`src/rtl/frac_div_pkg.sv`:
```
// Shared types and helpers for the fractional divider scheduler.
package frac_div_pkg;

    localparam int CNT_W   = 8;
    localparam int FRAC_W  = 8;
    localparam int MIN_INT = 2;

    typedef enum logic [1:0] {
        IDLE  = 2'd0,
        RUN   = 2'd1,
        DRAIN = 2'd2
    } state_e;

    typedef struct packed {
        logic [CNT_W-1:0]  ival;
        logic [FRAC_W-1:0] num;
        logic [FRAC_W-1:0] den;
    } cfg_t;

    // A ratio is usable only if INT >= 2 and NUM/DEN is a proper fraction.
    function automatic logic cfg_legal(input cfg_t c);
        return (c.ival >= CNT_W'(MIN_INT)) && (c.den != '0) && (c.num < c.den);
    endfunction

endpackage

```
`src/rtl/frac_phase_acc.sv`:
```
// Phase accumulator: decides whether the next output period is long (INT+1).
module frac_phase_acc
    import frac_div_pkg::*;
#(
    parameter int W = FRAC_W
) (
    input  logic         clk_in,
    input  logic         rst,
    input  logic         step_i,
    input  logic         clear_i,
    input  logic [W-1:0] num_i,
    input  logic [W-1:0] den_i,
    output logic         long_o
);

    logic [W-1:0] acc_q;
    logic [W-1:0] acc_d;
    logic [W-1:0] base;
    logic [W:0]   sum;

    // Clear forces a zero base so a freshly applied ratio starts from phase 0.
    always_comb begin
        base   = clear_i ? '0 : acc_q;
        sum    = {1'b0, base} + {1'b0, num_i};
        long_o = (sum >= {1'b0, den_i});
        acc_d  = acc_q;
        if (step_i) begin
            acc_d = long_o ? W'(sum - {1'b0, den_i}) : W'(sum);
        end else if (clear_i) begin
            acc_d = '0;
        end
    end

    // Accumulator register.
    always_ff @(posedge clk_in) begin
        if (!rst) begin
            acc_q <= '0;
        end else begin
            acc_q <= acc_d;
        end
    end

endmodule

```
`src/rtl/frac_div_sched.sv`:
```
// Fractional clock-divider scheduler: FSM, config/shadow registers, period counter, clk_out.
//
// state | meaning
// ------+--------------------------------------------------------------
// IDLE  | stopped, clk_out low; waits for enable with a loaded ratio
// RUN   | generating periods; cnt walks 0..L-1
// DRAIN | enable dropped; finishing the current period
module frac_div_sched
    import frac_div_pkg::*;
(
    input  logic              clk_in,
    input  logic              rst,
    input  logic              cfg_valid,
    output logic              cfg_ready,
    input  logic [CNT_W-1:0]  cfg_int,
    input  logic [FRAC_W-1:0] cfg_num,
    input  logic [FRAC_W-1:0] cfg_den,
    input  logic              enable,
    output logic              clk_out,
    output logic              period_start,
    output logic              sel_long,
    output logic              busy,
    output logic              cfg_err
);

    state_e           state_q, state_d;
    logic [CNT_W-1:0] cnt_q, cnt_d, cnt_nxt;
    logic [CNT_W:0]   len_q, len_d, half;
    logic             clk_out_q, clk_out_d;
    logic             period_start_q, period_start_d;
    logic             sel_long_q, sel_long_d;
    logic             busy_q, busy_d;
    logic             cfg_err_q, cfg_err_d;
    cfg_t             act_q, act_d, shd_q, shd_d;
    logic             pend_q, pend_d;
    logic             loaded_q, loaded_d;

    cfg_t             cfg_in, step_cfg;
    logic             cfg_fire, cfg_ok;
    logic             last, idle_go, boundary, apply, acc_clear, acc_long;

    assign cfg_in    = {cfg_int, cfg_num, cfg_den};
    assign cfg_ready = (state_q == IDLE) || !pend_q;
    assign cfg_fire  = cfg_valid && cfg_ready;
    assign cfg_ok    = cfg_legal(cfg_in);

    assign cnt_nxt = cnt_q + 1'b1;
    assign last    = ({1'b0, cnt_q} == (len_q - {{CNT_W{1'b0}}, 1'b1}));
    assign half    = (len_q + {{CNT_W{1'b0}}, 1'b1}) >> 1;

    // A start is held off while a config lands in IDLE so the new ratio is the one used.
    assign idle_go   = (state_q == IDLE) && enable && loaded_q && !pend_q && !cfg_fire;
    assign boundary  = idle_go || ((state_q != IDLE) && last && enable);
    assign apply     = boundary && pend_q;
    assign acc_clear = apply || ((state_q == IDLE) && (pend_q || (cfg_fire && cfg_ok)));
    assign step_cfg  = apply ? shd_q : act_q;

    frac_phase_acc #(.W(FRAC_W)) u_acc (
        .clk_in  (clk_in),
        .rst     (rst),
        .step_i  (boundary),
        .clear_i (acc_clear),
        .num_i   (step_cfg.num),
        .den_i   (step_cfg.den),
        .long_o  (acc_long)
    );

    // Next-state, counter and registered-output decode.
    always_comb begin
        state_d        = state_q;
        cnt_d          = cnt_q;
        len_d          = len_q;
        clk_out_d      = 1'b0;
        period_start_d = 1'b0;
        sel_long_d     = sel_long_q;
        case (state_q)
            IDLE: begin
                cnt_d      = '0;
                sel_long_d = 1'b0;
                if (idle_go) begin
                    state_d = RUN;
                end
            end
            RUN, DRAIN: begin
                if (last) begin
                    if (enable) begin
                        state_d = RUN;
                    end else begin
                        state_d    = IDLE;
                        cnt_d      = '0;
                        sel_long_d = 1'b0;
                    end
                end else begin
                    cnt_d     = cnt_nxt;
                    clk_out_d = ({1'b0, cnt_nxt} < half);
                    state_d   = enable ? RUN : DRAIN;
                end
            end
            default: begin
                state_d = IDLE;
                cnt_d   = '0;
            end
        endcase
        if (boundary) begin
            cnt_d          = '0;
            len_d          = {1'b0, step_cfg.ival} + {{CNT_W{1'b0}}, acc_long};
            sel_long_d     = acc_long;
            clk_out_d      = 1'b1;
            period_start_d = 1'b1;
        end
        busy_d = (state_d != IDLE);
    end

    // Active/shadow config bookkeeping; illegal offers are acknowledged but dropped.
    always_comb begin
        act_d     = act_q;
        shd_d     = shd_q;
        pend_d    = pend_q;
        loaded_d  = loaded_q;
        cfg_err_d = cfg_fire && !cfg_ok;
        if (state_q == IDLE) begin
            if (pend_q) begin
                act_d  = shd_q;
                pend_d = 1'b0;
            end
            if (cfg_fire && cfg_ok) begin
                act_d    = cfg_in;
                loaded_d = 1'b1;
            end
        end else begin
            if (apply) begin
                act_d  = shd_q;
                pend_d = 1'b0;
            end
            if (cfg_fire && cfg_ok) begin
                shd_d  = cfg_in;
                pend_d = 1'b1;
            end
        end
    end

    // State, counter, config and output registers.
    always_ff @(posedge clk_in) begin
        if (!rst) begin
            state_q        <= IDLE;
            cnt_q          <= '0;
            len_q          <= '0;
            clk_out_q      <= 1'b0;
            period_start_q <= 1'b0;
            sel_long_q     <= 1'b0;
            busy_q         <= 1'b0;
            cfg_err_q      <= 1'b0;
            act_q          <= '0;
            shd_q          <= '0;
            pend_q         <= 1'b0;
            loaded_q       <= 1'b0;
        end else begin
            state_q        <= state_d;
            cnt_q          <= cnt_d;
            len_q          <= len_d;
            clk_out_q      <= clk_out_d;
            period_start_q <= period_start_d;
            sel_long_q     <= sel_long_d;
            busy_q         <= busy_d;
            cfg_err_q      <= cfg_err_d;
            act_q          <= act_d;
            shd_q          <= shd_d;
            pend_q         <= pend_d;
            loaded_q       <= loaded_d;
        end
    end

    assign clk_out      = clk_out_q;
    assign period_start = period_start_q;
    assign sel_long     = sel_long_q;
    assign busy         = busy_q;
    assign cfg_err      = cfg_err_q;

endmodule

```
`config.mk`:
```
export PLATFORM = ihp-sg13g2
export DESIGN_NAME = frac_div_sched
export DESIGN_NICKNAME = d
export VERILOG_FILES = /design/src/rtl/frac_div_pkg.sv /design/src/rtl/frac_phase_acc.sv /design/src/rtl/frac_div_sched.sv
export SDC_FILE = /design/constraint.sdc
export NUM_CORES = 1
export LEC_CHECK = 0
export ABC_AREA = 1
export ABC_CLOCK_PERIOD_IN_PS = 4200
export BUFFER_PORTS_ARGS = -buffer_cell sg13g2_buf_2
export CAP_MARGIN = 40
export CORE_MARGIN = 20
export CORE_UTILIZATION = 45
export CTS_CLUSTER_DIAMETER = 120
export DETAILED_ROUTE_END_ITERATION = 16
export HOLD_SLACK_MARGIN = 0.02
export PLACE_DENSITY = 0.73
export REMOVE_ABC_BUFFERS = 1
export SLEW_MARGIN = 20
export SYNTH_ARGS = -nofsm -noshare
export SYNTH_HDL_FRONTEND = slang
export SYNTH_SLANG_ARGS = --single-unit
```
`constraint.sdc`:
```
create_clock -name clk_in -period 4.2 [get_ports clk_in]
set_clock_uncertainty 0.15 [all_clocks]
set_input_delay 0.21 -clock clk_in [delete_from_list [all_inputs] [get_ports clk_in]]
set_output_delay 0.21 -clock clk_in [all_outputs]
set_load 0.01 [all_outputs]
```
==> impl_metrics.yaml <==
clock_tree:
  numClockSinks: 82
  clock_latency_ns: 0.30
  cts_tree: "built"
  htree_levels: 4
  cts-root-buf: "buf_8"
  numCtsBuffers: 17
  clk_pin_slew_ns: 0.03
  clockBufferDepth: 2
worst_setup_path:
  crit_path_max_fanout: 8
  worst_path_most_repeated_cell: "nand2_2"
  timing.rr.end: "len_q[5]$_SDFFE_PN0P_"
  cp.depth: 34
  crit_path_start: "len_q[0]$_SDFFE_PN0P_"
  rr_startpoint: "len_q[0]$_SDFFE_PN0P_"
  r2r_cells: 34
  path_buf_inv: 4
  critPathCapture: "len_q[5]$_SDFFE_PN0P_"
  cp_slowest_cell: "dfrbpq_1"
  rrSetupSlack_ns: 0.39
  slowest_delay_ns: 0.23
  crit_path_start_kind: "flip-flop"
  cp.arrival_ns: 3.83
  end_kind: "flip-flop"
  worst_ep_required_time_ns: 4.22
  crit_type: "reg2reg"
  cpLargestDelayFamily: "simple AND/OR/NAND/NOR gates"
synthesis:
  avgSynthCellArea_um2: 12.99
  yosysSeqAreaShare_pct: 40.31
  yosysTopAreaCell: "dfrbpq_1"
  ys_ff_latch: 82
  synthTopCellsByArea: "dfrbpq_1, nand2_1, o21ai_1"
  synthCells: 767
  synth_top_area_share_pct: 40.31
  ys.warnings.count: 1
  synth_area_um2: 9966
  synth.distinct_cells: 31
sta:
  fin_tns_setup_ns: 0
  min_period_over_period_pct: 90.70
  worstMarginPinSlew_ns: 0.4264
  min_period_ns: 3.809
  finalHoldViolCount: 0
  slew-limit-headroom_pct: 83.00
  setup_viol: 0
  drv_fanout: 1
  finalMaxSlewViolations: 0
  timing.fmax_mhz: 262.5
power:
  ir_drop_mv: 3.667
  power.leakage_uw: 0.6323
  power.share.clock_pct: 39.7
  powerDensity_nw_per_um2: 174.8
  switchingPower_uw: 398.4
  seq_power_share_pct: 51.1
  p_int_uw: 1734
  swShare_pct: 18.68
  power_frac_comb_pct: 9.2
place:
  place.gp.congestion: 0.4862
  port-buffer-count: 33
  place_inst: 892
  place_hpwl_mm: 14.75
detailed_routing:
  routedWlPerCell_um: 19.98
  drc: 0
  via_per_inst: 5.507
  vias: 5281
  ant_nets: 0
  drt_pre_antenna_iters: 4
  drt_first_iter_violations: 233
  drt_wl_total_mm: 19.16
global_routing:
  grt_pass1_wl_mm: 30.56
  first_global_vias: 5171
  grt.overflow.total: 0
  grt_usage_pct: 7.212
  antenna_found_initial: 0
  grt_max_degree: 17
final_layout:
  regArea_um2: 4017
  finalNonFillerCells: 959
  diodes: 0
  final_nets: 975
  n_fill_cell: 1201
  drive_gt1_share_pct: 8.551
  layout_common_cells: "nand2_1, inv_1, o21ai_1"
  utilization_pct: 57.27
  area.growth.synth_to_final_pct: 22.43
  final_common_cell: "nand2_1"
  multiInputGateArea_um2: 5126
hold_path:
  hp-class: "in2reg"
  min_delay_path_depth: 3
run_status:
  failed_checks: "fanout limit"
  status: "complete, but fails checks"
floorplan:
  dieArea_um2: 35650
  initial_core_util_pct: 46.78
  die_h_um: 188.8
  tapcell.inserted: 0
  rows: 38
  core_um2: 21300
  die_w_um: 188.8
  io_pins: 34
job:
  cap_viol_max_count: 0
## cell usage after synthesis, drive strengths merged
| master | number |
|---|---|
| nand2 | 172 |
| o21ai | 88 |
| a21oi | 87 |
| inv | 86 |
| dfrbpq | 82 |
| buf | 40 |
| nand3 | 38 |
| nand2b | 36 |
| nor2 | 36 |
| a22oi | 33 |
| xnor2 | 23 |
| xor2 | 10 |
| nor2b | 7 |
| nand4 | 6 |
| nor3 | 6 |
| a221oi | 5 |
| mux2 | 3 |
| a21o | 2 |
| nand3b | 2 |
| nor4 | 2 |
| or2 | 2 |
| tiehi | 1 |
## metal layers
layer | wire length [um] | vias up | GRT usage [%]
Metal2 | 10400 | 2300 | 18.14
Metal1 | - | 2890 | -
Metal5 | 0 | - | 0
Metal4 | 597 | 0 | 0
Metal3 | 8163 | 91 | 11.46
## power groups by stage
stage          combinational, uW  sequential (uW)  clock (uW)
2_1_floorplan                119             1100           0
3_3_place_gp                 175             1100           0
3_5_place_dp                 177             1100           0
4_1_cts                      193             1090         861
5_1_grt                      220             1090         891
6_report                     196             1090         847
## through the flow
| step | total power [uW] | cell area (um^2) | setup slack (ns) | hold slack, ns |
|---|---|---|---|---|
| 2_1_floorplan | 1216 | 10210 | 0.2134 | 0.1247 |
| 3_3_place_gp | 1274 | 10880 | 0.4810 | 0.1408 |
| 3_5_place_dp | 1276 | 10880 | 0.2988 | 0.1385 |
| 4_1_cts | 2144 | 12130 | 0.2767 | 0.08514 |
| 5_1_grt | 2201 | 12200 | -0.01863 | 0.1013 |
| 6_report | 2133 | 12200 | 0.3908 | 0.07662 |
## registers in the layout (all words and copies together) (netlist names)
| signal | cells |
|---|---|
| busy | 1 |
| clk_out | 1 |
| sel_long | 1 |
| cfg_err | 1 |
| state_q | 2 |
| cnt_q | 8 |
| loaded_q | 1 |
| act_q | 24 |
| period_start | 1 |
| pend_q | 1 |
| shd_q | 24 |
| len_q | 9 |
| u_acc.acc_q | 8 |
## cell families (layout without fill, tap and decap cells)
logic type | Yosys count | count (layout) | synth area share (%)
AOI/OAI and AO/OA | 215 | 215 | 20.62
DFF | 82 | 82 | 40.31
muxes | 3 | 3 | 0.5462
xor gates and xnor gates | 33 | 33 | 4.807
and+or+nand+nor | 307 | 307 | 25.45
other | 1 | 82 | 0.07283
buffers and inverters | 126 | 237 | 8.193
## worst min path at each step
stage / start / to / slack, ns
4_1_cts: rst / u_acc.acc_q[6]$_SDFF_PN0_ / 0.09
6_report: rst / u_acc.acc_q[3]$_SDFF_PN0_ / 0.08
2_1_floorplan: loaded_q$_SDFFE_PN0P_ / loaded_q$_SDFFE_PN0P_ / 0.12
5_1_grt: rst / u_acc.acc_q[6]$_SDFF_PN0_ / 0.10
3_3_place_gp: loaded_q$_SDFFE_PN0P_ / loaded_q$_SDFFE_PN0P_ / 0.14
3_5_place_dp: loaded_q$_SDFFE_PN0P_ / loaded_q$_SDFFE_PN0P_ / 0.14
## final cells by class
type                    instances  share of cell area (%)
clock buffers                  17                   6.141
clock inverters                14                  0.6245
inverters                      86                   3.851
multi-input cells             558                   42.01
flip-flops and latches         82                   32.92
tie cells                      82                   4.877
repair buffers                120                   9.576
## worst reg2reg max path, delay by kind of cell (launching register included)
kind	cells	stage delay, ns
buffers and inverters	4	0.47
AND/OR/NAND/NOR	26	2.31
flip-flops	1	0.23
AO/OA/AOI/OAI	2	0.21
XOR/XNOR	2	0.31
## timing repair
item,4_1_cts,5_1_grt
endpoints found under the hold margin,27,0
setup endpoints to repair,0,5
setup buffers,0,10
hold buffers,26,0
gates resized for setup,0,1
(Power assumes the default switching activity.)
